==> src/rtl/mmio_pkg.sv <==
// Shared constants and helpers for the memory-mapped input port.
// Holds the default load addresses, the status-word bit positions,
// the response register layout and a helper that packs the status word.
package mmio_pkg;

    localparam logic [31:0] DEFAULT_DATA_ADR   = 32'h8000_0068;
    localparam logic [31:0] DEFAULT_STATUS_ADR = 32'h8000_006C;

    localparam int STAT_UNDERFLOW = 31;
    localparam int STAT_FULL      = 5;
    localparam int STAT_EMPTY     = 4;

    typedef struct packed {
        logic        valid;
        logic [31:0] data;
    } rsp_t;

    // Only the low four bits of the occupancy fit below the flag bits;
    // a completely full 16-deep FIFO is identified by the full flag.
    function automatic logic [31:0] status_word(input logic       uf,
                                                input logic       full,
                                                input logic       empty,
                                                input logic [3:0] cnt);
        logic [31:0] w;
        w                 = '0;
        w[3:0]            = cnt;
        w[STAT_EMPTY]     = empty;
        w[STAT_FULL]      = full;
        w[STAT_UNDERFLOW] = uf;
        return w;
    endfunction

endpackage

==> src/rtl/sync_fifo.sv <==
// Synchronous FIFO storage with wrapping read/write pointers.
// Ports:
//   clk, rst        clock, synchronous active-high reset
//   push, wdata     write one word (caller guarantees !full)
//   pop             drop the head word (caller guarantees !empty)
//   rdata           current head word (combinational from storage)
//   full, empty     occupancy flags
//   count           occupancy, 0..DEPTH
module sync_fifo #(
    parameter  int DEPTH = 4,
    parameter  int W     = 32,
    localparam int PW    = $clog2(DEPTH),
    localparam int CW    = PW + 1
) (
    input  logic          clk,
    input  logic          rst,
    input  logic          push,
    input  logic          pop,
    input  logic [W-1:0]  wdata,
    output logic [W-1:0]  rdata,
    output logic          full,
    output logic          empty,
    output logic [CW-1:0] count
);

    logic [W-1:0]  mem [DEPTH];
    logic [PW-1:0] wptr;
    logic [PW-1:0] rptr;

    // Storage carries no reset; validity is tracked by the pointers.
    always_ff @(posedge clk) begin
        if (push) mem[wptr] <= wdata;
    end

    // DEPTH is a power of two, so pointers wrap by natural overflow.
    always_ff @(posedge clk) begin
        if (rst) begin
            wptr  <= '0;
            rptr  <= '0;
            count <= '0;
        end else begin
            if (push) wptr <= wptr + 1'b1;
            if (pop)  rptr <= rptr + 1'b1;
            if (push && !pop)      count <= count + 1'b1;
            else if (pop && !push) count <= count - 1'b1;
        end
    end

    assign rdata = mem[rptr];
    assign full  = (count == CW'(DEPTH));
    assign empty = (count == '0);

endmodule

==> src/rtl/mmio_input_port.sv <==
// Memory-mapped input port: a producer streams words into a FIFO and the
// CPU drains them with loads. A load to DATA_ADR pops one word; a load to
// STATUS_ADR returns {underflow, full, empty, count} and clears underflow.
// Responses appear one cycle after the load strobe.
// Ports:
//   clk, rst             clock, synchronous active-high reset
//   MemoryAdr, ren       CPU load address and strobe
//   rd_data, rd_valid    registered load response
//   in_data, in_valid    producer word and offer
//   in_ready             FIFO can take a word this cycle
//   fifo_count           current occupancy
module mmio_input_port
    import mmio_pkg::*;
#(
    parameter  int          DEPTH      = 4,
    parameter  logic [31:0] DATA_ADR   = DEFAULT_DATA_ADR,
    parameter  logic [31:0] STATUS_ADR = DEFAULT_STATUS_ADR,
    localparam int          CW         = $clog2(DEPTH) + 1
) (
    input  logic          clk,
    input  logic          rst,
    input  logic [31:0]   MemoryAdr,
    input  logic          ren,
    output logic [31:0]   rd_data,
    output logic          rd_valid,
    input  logic [31:0]   in_data,
    input  logic          in_valid,
    output logic          in_ready,
    output logic [CW-1:0] fifo_count
);

    logic        data_hit;
    logic        status_hit;
    logic        push;
    logic        pop;
    logic        full;
    logic        empty;
    logic [31:0] head;
    logic        underflow;
    rsp_t        rsp;

    assign data_hit   = ren && (MemoryAdr == DATA_ADR);
    assign status_hit = ren && (MemoryAdr == STATUS_ADR);

    // in_ready depends only on registered occupancy, so a pop in the same
    // cycle never opens the door for a push into a full FIFO.
    assign in_ready = !full;
    assign push     = in_valid && !full;
    // No bypass: a data read while empty is an underflow even if a word
    // is being pushed on the same edge.
    assign pop      = data_hit && !empty;

    sync_fifo #(
        .DEPTH (DEPTH),
        .W     (32)
    ) u_fifo (
        .clk   (clk),
        .rst   (rst),
        .push  (push),
        .pop   (pop),
        .wdata (in_data),
        .rdata (head),
        .full  (full),
        .empty (empty),
        .count (fifo_count)
    );

    always_ff @(posedge clk) begin
        if (rst) begin
            rsp       <= '0;
            underflow <= 1'b0;
        end else begin
            rsp.valid <= data_hit || status_hit;
            if (data_hit)
                rsp.data <= empty ? 32'h0 : head;
            else if (status_hit)
                rsp.data <= status_word(underflow, full, empty, 4'(fifo_count));
            else
                rsp.data <= 32'h0;

            if (data_hit && empty) underflow <= 1'b1;
            else if (status_hit)   underflow <= 1'b0;
        end
    end

    assign rd_data  = rsp.data;
    assign rd_valid = rsp.valid;

endmodule

==> config.mk <==
export PLATFORM = asap7
export DESIGN_NAME = mmio_input_port
export DESIGN_NICKNAME = d
export VERILOG_FILES = /design/src/rtl/mmio_pkg.sv /design/src/rtl/sync_fifo.sv /design/src/rtl/mmio_input_port.sv
export SDC_FILE = /design/constraint.sdc
export NUM_CORES = 1
export LEC_CHECK = 0
export ABC_CLOCK_PERIOD_IN_PS = 500
export BUFFER_PORTS_ARGS = -buffer_cell BUFx2_ASAP7_75t_R
export CAP_MARGIN = 20
export CORE_MARGIN = 0.75
export CORE_UTILIZATION = 30
export CORNER = TC
export CTS_BUF_LIST = BUFx4_ASAP7_75t_R
export CTS_CLUSTER_SIZE = 28
export DETAILED_ROUTE_END_ITERATION = 6
export HOLD_SLACK_MARGIN = 10.0
export REMOVE_ABC_BUFFERS = 1
export SLEW_MARGIN = 0
export SYNTH_ARGS = -nofsm -noshare
export SYNTH_HDL_FRONTEND = slang
export SYNTH_SLANG_ARGS = --single-unit
==> constraint.sdc <==
# times in ps, capacitances in fF
create_clock -name clk -period 500 [get_ports clk]
set_input_delay 25 -clock clk [delete_from_list [all_inputs] [get_ports clk]]
set_output_delay 25 -clock clk [all_outputs]
set_load 1 [all_outputs]
==> results of run 1 <==
## cells in the mapped netlist
cell | number | share of area
FAx1 | 1 | 0.0019
OA21x2 | 33 | 0.031
BUFx3 | 6 | 0.0049
AND3x1 | 8 | 0.0065
OAI21x1 | 2 | 0.0022
NOR2x1 | 130 | 0.11
NAND3x1 | 2 | 0.0030
OR3x1 | 17 | 0.014
OA211x2 | 54 | 0.059
BUFx2 | 54 | 0.037
AND2x2 | 14 | 0.011
OR4x1 | 18 | 0.017
INVx1 | 107 | 0.044
NOR3x1 | 4 | 0.0060
OA22x2 | 1 | 0.0014
OR2x2 | 8 | 0.0065
OAI22x1 | 5 | 0.0068
AO31x2 | 1 | 0.0022
DFFHQNx1 | 171 | 0.46
OR5x1 | 6 | 0.0065
NAND2x1 | 54 | 0.044
AOI211x1 | 1 | 0.0016
XNOR2x2 | 1 | 0.0015
AND4x1 | 3 | 0.0028
AND5x1 | 3 | 0.0033
AO32x1 | 2 | 0.0022
AO21x1 | 142 | 0.12
## cell usage in the layout (no fill, tap or decap)
| cell | n |
|---|---|
| NOR2x1 | 130 |
| OA211x2 | 54 |
| NOR3x1 | 4 |
| AO31x2 | 1 |
| CKINVDCx5p33 | 2 |
| AO32x1 | 2 |
| NAND3x1 | 2 |
| INVx2 | 2 |
| INVx4 | 3 |
| OA21x2 | 33 |
| OR4x1 | 18 |
| FAx1 | 1 |
| AND5x1 | 3 |
| BUFx3 | 9 |
| INVx1 | 107 |
| BUFx4 | 18 |
| INVx8 | 1 |
| AND3x1 | 8 |
| NAND2x1 | 54 |
| DFFHQNx1 | 170 |
| INVx3 | 2 |
| OR3x1 | 17 |
| OA22x2 | 1 |
| AND2x2 | 14 |
| DFFHQNx3 | 1 |
| BUFx6f | 2 |
| AND4x1 | 3 |
| OAI21x1 | 2 |
| OR5x1 | 6 |
| BUFx2 | 238 |
| INVx6 | 3 |
| CKINVDCx6p67 | 1 |
| XNOR2x2 | 1 |
| OAI22x1 | 5 |
| AOI211x1 | 1 |
| OR2x2 | 8 |
| AO21x1 | 142 |
## power by group
group	switching, µW	internal [µW]
combinational	204	328
sequential	122	696
clock	161	81.0
## worst max-delay path: cells and delay by family, from the launching register on
family | cells | cell delay (ps)
and+or+nand+nor | 7 | 218
DFF | 1 | 89
adders and majority gates | 1 | 63
buffers and inverters | 1 | 20
## per-stage QoR
stage	TNS [ps]	hold WS, ps
floorplan	-1793	32.1
CTS	0	11.5
detailed placement	0	52.6
global route	0	10.9
global placement	0	53.4
finish	0	16.2
## per-layer routing
layer | share of wire | vias to the layer above | global-route usage
M4 | 0.075 | 52 | 0.0210
M5 | 0.019 | 2 | 0.0137
M1 | - | 3209 | -
M2 | 0.46 | 3890 | 0.148
M6 | 0 | 2 | 0
M7 | 0.00048 | - | 0
M3 | 0.45 | 266 | 0.118
## path summary, 6_finish.rpt
path,to
worst min register to register,rd_data[31]
worst max register to register,u_fifo.count[1]
worst min-delay path,flip-flop
worst max-delay path,u_fifo.count[1]
## area by class of cell
class / count / area, µm²
sequential: 171 / 49.9
multi-input combinational: 510 / 48.6
tap: 138 / 4.02
fill: 1762 / 223
inverter: 107 / 4.68
timing repair buffer: 249 / 18.4
clock buffer: 18 / 1.84
clock inverter: 14 / 2.01
## state kept, by name, summed over array words and instances, names as in the netlist, named ones only
name          count
underflow         1
u_fifo.wptr       2
rd_valid          1
u_fifo.rptr       2
u_fifo.mem      128
rd_data          32
u_fifo.count      3
## cells by family after synthesis
kind of cell / count (synthesis) / synth area share
simple gates: 267 / 0.226
compound gates: 241 / 0.222
flops: 171 / 0.464
fa+ha+maj: 1 / 0.00190
xor+xnor: 1 / 0.00149
buf+inv: 167 / 0.0850
## timing repair
action                                 CTS  global route
setup endpoints to repair                0             0
endpoints found under the hold margin  142             0
hold buffers                           134             0
resized for setup                        0             0
==> impl_metrics.yaml, run 1 <==
clock_network:
  cts-buffers-inserted: 17
  clock_path_buffers: 2
  cts_tree: "built"
  post-cts-setup-buffers: 0
  clock-sinks: 171
  clock_latency_ps: 79
  cts-htree-levels: 4
  cts-root-buf: "BUFx4"
  clk_pin_slew_worst_paths_ps: 28
run:
  cap_violations: 0
timing:
  slew_viol_final: 0
  fmax_mhz: 2490
  setup_violations: 0
  relSlewSlack: 0.247
  min_period_ps: 402
  min_period_over_period: 0.805
  rsz0062_at_grt: "false"
  worst_pin_slew_ps: 241
  hold_viol: 0
  setup_slack_ps: 97.6
  skew_ps: 5.38
critical_path:
  r2r_cells: 9
  critPathLaunch: "u_fifo.count[2]"
  worst_path_largest_cell_delay_ps: 89
  path_max_fanout: 10
  path_common_cell: "OR3x1"
  start_kind: "flip-flop"
  reg2reg_from: "u_fifo.count[2]"
  critPathKind: "flip-flop to flip-flop"
  path_cells: "AND3x1 > OR2x2 > OR3x1 > AND2x2 > FAx1 > INVx1 > OR3x1 > OR4x1 > NAND3x1"
  worstPathArrival_ps: 469
  reg2reg_slack_ps: 98
  cp.required_ps: 566
  endpoint_kind: "flip-flop"
  cp_slowest_cell: "DFFHQNx1"
place:
  placed_cell_area_um2: 116
  globalplace.congestion: 0.532
  dpl.hpwl_mm: 1.24
  io_buffer_count: 104
  dp_cells: 1041
  pre_cts_ws_ps: 75.1
routing:
  dr_total_vias: 7421
  drc: 0
  wl_per_cell_um: 1.71
  drtIter0Drc: 180
  antenna_left: 0
  wl_m2_um: 945
  routed_via_density: 6.15
  wl_m4_um: 155
  route.final.wire_length_mm: 2.07
  dr.pass1.iters: 4
  wl_m3_um: 924
global_routing:
  grt_start_max_net_pins: 65
  grt_pass1_wl_mm: 3.33
  grt_pass1_vias: 7071
  grt.overflow.total: 0
  grt_usage: 0.0616
min_path:
  worstHoldStart: "rst"
  hold_depth: 4
  hold_path.class: "input pin to flip-flop"
die:
  core_um2: 352
  die_x_um: 20.4
  die_area_um2: 418
  pin_count: 105
  die_y_um: 20.4
  rows: 69
  initial_utilization: 0.306
power:
  ir_worst_vdd_v: 0.00309
  design_power_total_uw: 1590
  cellPowerDensity_mw_per_mm2: 12300
  leakage_uw: 0.106
final_layout:
  area_growth_pct: 20.3
  final_util: 0.368
  nets: 1125
  antenna_cells: 0
  drive_above_1_share: 0.369
  final_cell_count_no_fill: 1207
  stdcell_area_um2: 129
logic_synthesis:
  netlist_instances: 848
  yosysWarningCount: 1
  ys_ff_latch: 171
  syn_avg_cell_area_um2: 0.127
  ys_seq_area_frac: 0.464
  synth.distinct_cells: 27
  syn_area_um2: 108
outcome:
  status: "complete, no violations"
(Power assumes the default switching activity.)
==> run 2, diff against run 1 <==
--- a/config.mk
+++ b/config.mk
@@ -5,7 +5,7 @@
 export SDC_FILE = /design/constraint.sdc
 export NUM_CORES = 1
 export LEC_CHECK = 0
-export ABC_CLOCK_PERIOD_IN_PS = 500
+export ABC_CLOCK_PERIOD_IN_PS = 390
 export BUFFER_PORTS_ARGS = -buffer_cell BUFx2_ASAP7_75t_R
 export CAP_MARGIN = 20
 export CORE_MARGIN = 0.75
==> constraint.sdc (replaced) <==
# times in ps, capacitances in fF
create_clock -name clk -period 390 [get_ports clk]
set_input_delay 19.5 -clock clk [delete_from_list [all_inputs] [get_ports clk]]
set_output_delay 19.5 -clock clk [all_outputs]
set_load 1 [all_outputs]
==> impl_metrics.yaml, run 2 (synthesis results as in run 1) <==
outcome:
  status: "complete, no violations"
clock_network:
  cts-htree-levels: 4
  clk_pin_slew_worst_paths_ps: 32
  cts_tree: "built"
  cts-root-buf: "BUFx4"
  postCtsResizedCells: 0
  cts-buffers-inserted: 17
  clock_path_buffers: 2
  clock_latency_ps: 78
  clock-sinks: 171
power:
  cellPowerDensity_mw_per_mm2: 15700
  clockPowerShare: 0.149
  power.switching_uw: 627
  combPwrFrac: 0.341
  ir_worst_vdd_v: 0.00371
  switching_share: 0.306
  leakage_uw: 0.108
  power.share.sequential: 0.510
  internal-power_uw: 1420
critical_path:
  critPathKind: "flip-flop to flip-flop"
  r2r_cells: 9
  cp.required_ps: 452
  path_max_fanout: 4
  worstPathArrival_ps: 408
  start_kind: "flip-flop"
  endpoint_kind: "flip-flop"
timing:
  worst_pin_slew_ps: 129
  min_period_ps: 346
  rsz0062_at_grt: "false"
  relSlewSlack: 0.597
  hold_viol: 0
  min_period_over_period: 0.887
  setup_violations: 0
  slew_viol_final: 0
  fmax_mhz: 2890
  skew_ps: 5.81
final_layout:
  fill_cells: 1794
  nets: 1146
  final_cell_mix: "252 x BUFx2, 170 x DFFHQNx1, 142 x AO21x1"
  drive_above_1_share: 0.380
  antenna_cells: 0
  largest_register: "u_fifo.mem"
  final_cell_count_no_fill: 1227
  final_util: 0.371
  area_growth_pct: 21.5
  largest_register_ffs: 128
  final_common_cell: "BUFx2"
place:
  globalplace.congestion: 0.546
  dpl.hpwl_mm: 1.23
  dp_cells: 1048
  io_buffer_count: 104
die:
  rows: 69
  pin_count: 105
  die_y_um: 20.4
  die_x_um: 20.4
  die_area_um2: 418
  core_um2: 352
  initial_utilization: 0.306
routing:
  wl_per_cell_um: 1.69
  dr.pass1.iters: 4
  route.final.wire_length_mm: 2.08
  drtIter0Drc: 173
  wl_m3_um: 949
  dr_total_vias: 7558
  drc: 0
  wl_m4_um: 163
  wl_m2_um: 926
  antenna_left: 0
  routed_via_density: 6.16
run:
  cap_violations: 0
global_routing:
  grt_start_max_net_pins: 68
  grt_pass1_vias: 7212
  grt_usage: 0.0617
  grt_pass1_wl_mm: 3.34
  grt.overflow.total: 0
min_path:
  hold_depth: 5
  hold_path.class: "input pin to flip-flop"
run 2: changes by cell type in the layout (fill, tap and decap cells not counted), sizes merged:
cell,before,now
INV,118,120
CKINVDC,3,1
BUF,267,287
run 2: routing by layer:
| layer | vias to the layer above | track usage | share of wire |
|---|---|---|---|
| M6 | 0 | 0 | 0 |
| M7 | - | 0 | 0 |
| M3 | 290 | 0.120 | 0.46 |
| M4 | 47 | 0.0185 | 0.078 |
| M5 | 0 | 0.0130 | 0.018 |
| M2 | 3971 | 0.150 | 0.45 |
| M1 | 3250 | - | - |
run 2: power groups by stage:
stage	Clock, µW	Sequential, µW	Combinational (µW)
4_1_cts	313	1050	695
2_1_floorplan	0	1060	556
6_report	305	1040	697
5_1_grt	327	1060	738
3_3_place_gp	0	1070	616
3_5_place_dp	0	1070	619
run 2: path summary, 6_finish.rpt:
check                                         end  slack, ps       startpoint
worst max-delay path              u_fifo.count[1]         44  u_fifo.count[0]
worst min-delay path            u_fifo.mem[3][23]         14      in_data[23]
worst max register to register    u_fifo.count[1]         44  u_fifo.count[0]
worst min register to register        rd_data[31]         52        underflow
run 2: cell type report:
type / count / area, µm² / share of cell area
clock buffers: 17 / 1.74 / 0.0133
clock inverters: 14 / 1.63 / 0.0125
inverters: 107 / 4.68 / 0.0358
multi-input cells: 510 / 48.6 / 0.372
flip-flops and latches: 171 / 49.9 / 0.382
well taps: 138 / 4.02 / 0.0308
repair buffers: 270 / 20.2 / 0.154
run 2: worst max-delay path, stage by stage, from the launching register on:
cell and delay, ps:
DFFHQNx1 71, AND3x1 42, OR2x2 27, OR3x1 15
AND2x2 22, FAx1 48, INVx1 18, OR3x1 29
OR4x1 41, NAND3x1 16
run 2: per-stage QoR:
stage / hold WS (ps) / cell area (µm²) / setup TNS [ps] / total power (µW) / setup WS (ps)
after global routing: 10.1 / 131 / 0 / 2120 / 32.8
final: 13.7 / 131 / 0 / 2050 / 44.2
after floorplan: 26.6 / 103 / -12873 / 1620 / -273
after global placement: 49.4 / 117 / 0 / 1690 / 11.3
after CTS: 10.0 / 130 / 0 / 2050 / 45.6
after detailed placement: 49.4 / 117 / 0 / 1690 / 10.2
run 2: what timing repair did:
| item | CTS | global route |
|---|---|---|
| hold buffers | 140 | 8 |
| setup buffers | 0 | 0 |
| endpoints found under the hold margin | 143 | 17 |
==> run 3, diff against run 2 <==
--- a/config.mk
+++ b/config.mk
@@ -19,4 +19,6 @@
 export SLEW_MARGIN = 0
 export SYNTH_ARGS = -nofsm -noshare
 export SYNTH_HDL_FRONTEND = slang
+export SYNTH_HIERARCHICAL = 1
+export SYNTH_MINIMUM_KEEP_SIZE = 0
 export SYNTH_SLANG_ARGS = --single-unit
==> impl_metrics.yaml, run 3 <==
place:
  io_buffer_count: 104
  globalplace.congestion: 0.530
  placed_cell_area_um2: 125
  dpl.hpwl_mm: 1.38
final_layout:
  area_growth_pct: 16.6
  drive_above_1_share: 0.412
  largest_register: "u_fifo/mem"
  final_common_cell: "BUFx2"
  largest_register_ffs: 128
  antenna_cells: 0
  nets: 1180
  stdcell_area_um2: 138
  final_cell_mix: "241 x BUFx2, 170 x NOR2x1, 170 x DFFHQNx1"
clock_network:
  post-cts-setup-buffers: 0
  cts-htree-levels: 4
  clock_latency_ps: 79
  postCtsResizedCells: 0
  cts-buffers-inserted: 17
  clock_path_buffers: 2
  cts_hold_buf: 137
  clk_pin_slew_worst_paths_ps: 31
  cts-root-buf: "BUFx4"
  clock-sinks: 171
  cts_tree: "built"
logic_synthesis:
  async_reset_ff_frac: 0
  ys_seq_area_frac: 0.421
  syn_area_um2: 118
  post-synth-top-count-cell: "DFFHQNx1"
  yosysTopAreaCellShare: 0.421
  syn_avg_cell_area_um2: 0.133
  yosys-top-cells-area: "DFFHQNx1 42%, NOR2x1 13%, AO21x1 8.0%, AO21x2 7.2%, NOR3x2 5.7%"
  synthTopCellsByCount: "171 x DFFHQNx1, 170 x NOR2x1, 140 x INVx1"
  netlist_instances: 887
  synth_largest_area_cell: "DFFHQNx1"
  yosysWarningCount: 33
  synth_top_flop_cell: "DFFHQNx1"
  ys_ff_latch: 171
  synth.distinct_cells: 33
timing:
  hold_viol: 0
  fmax_mhz: 2930
  relSlewSlack: 0.289
  slew_viol_final: 0
  final.setup.tns_ps: 0
  min_period_over_period: 0.875
  skew_ps: 6.34
  min_period_ps: 341
  worst_pin_slew_ps: 228
  setup_violations: 0
  rsz0062_at_grt: "false"
global_routing:
  grt_pass1_wl_mm: 3.45
  grt_pass1_vias: 7121
  grt_usage: 0.0582
  grt_start_max_net_pins: 64
  grt.overflow.total: 0
die:
  die_x_um: 21.4
  die_area_um2: 457
  initial_utilization: 0.303
  pin_count: 105
  core_um2: 391
  rows: 73
  die_y_um: 21.4
critical_path:
  path_max_fanout: 38
  worstPathArrival_ps: 406
  endpoint_kind: "flip-flop"
  r2r_cells: 9
  cp.required_ps: 455
  critPathKind: "flip-flop to flip-flop"
  start_kind: "flip-flop"
routing:
  antenna_left: 0
  drc: 0
  drtIter0Drc: 169
  route.final.wire_length_mm: 2.13
  wl_per_cell_um: 1.68
  dr.pass1.iters: 4
  routed_via_density: 5.92
  dr_total_vias: 7520
min_path:
  hold_depth: 5
  hold_path.class: "input pin to flip-flop"
power:
  cellPowerDensity_mw_per_mm2: 11900
  leakage_uw: 0.112
  ir_worst_vdd_v: 0.00283
outcome:
  status: "complete, no violations"
run:
  cap_violations: 0
==> run 3: changes by cell type in the layout (fill, tap and decap cells not counted), moves of 8 or more <==
cell	delta
AO21x1	-34
BUFx2	-11
OR3x1	-14
NAND2x1	-19
INVx1	+33
AO21x2	+84
OA21x2	-29
NOR2x1	+40
BUFx6f	+8
NOR3x2	+23
OR4x1	-9
OA211x2	-22
==> run 3: layout make-up <==
cell class / instances / area (µm²)
well taps: 146 / 4.26
repair buffers: 263 / 20.2
inverters: 142 / 6.24
clock buffers: 19 / 1.94
fillers: 1950 / 253
flip-flops and latches: 171 / 49.9
clock inverters: 13 / 1.36
multi-input cells: 517 / 54.1
==> run 3: critical path, cell delays in order, from the launching register on <==
cell	delay [ps]
DFFHQNx1	61
INVx1	27
AND3x1	37
INVx1	13
AND2x2	34
AND3x4	59
BUFx6f	43
NOR2x1	13
AO21x1	17
BUFx2	18
==> run 3: per-layer routing <==
layer  wire (µm)  track usage  vias up
M1             -            -     3258
M2          1020        0.149     3962
M3           947        0.106      247
M4           124       0.0180       53
M5            38       0.0123        0
M6             0            0        0
M7             0            0        -
==> run 3: where the power goes <==
part	switching, µW	internal (µW)
sequential	109	765
combinational	186	285
clock	194	104
==> run 3: cell families after synthesis <==
family          count (synthesis)  share of synthesized area
compound gates                236                      0.197
xor+xnor                        4                    0.00542
buf+inv                       199                      0.122
flops                         171                      0.421
simple gates                  277                      0.255
==> run 3: final timing paths <==
path | start | slack, ps | endpoint
worst min-delay path | rst | 16 | u_fifo/count[1]
worst min register to register | underflow | 67 | rd_data[31]
worst max-delay path | u_fifo/count[2] | 49 | u_fifo/mem[3][9]
worst max register to register | u_fifo/count[2] | 49 | u_fifo/mem[3][9]
==> run 3: stage by stage <==
stage	total power (µW)	setup WS [ps]	util	hold slack, ps	cells
5_1_grt	1700	32.9	0.353	11.2	1271
6_report	1640	48.9	0.353	15.6	1271
2_1_floorplan	1250	-226	-	25.6	830
3_5_place_dp	1310	66.7	0.319	49.9	1102
3_3_place_gp	1300	68.9	0.319	49.8	1102
4_1_cts	1650	50.8	0.353	11.9	1271
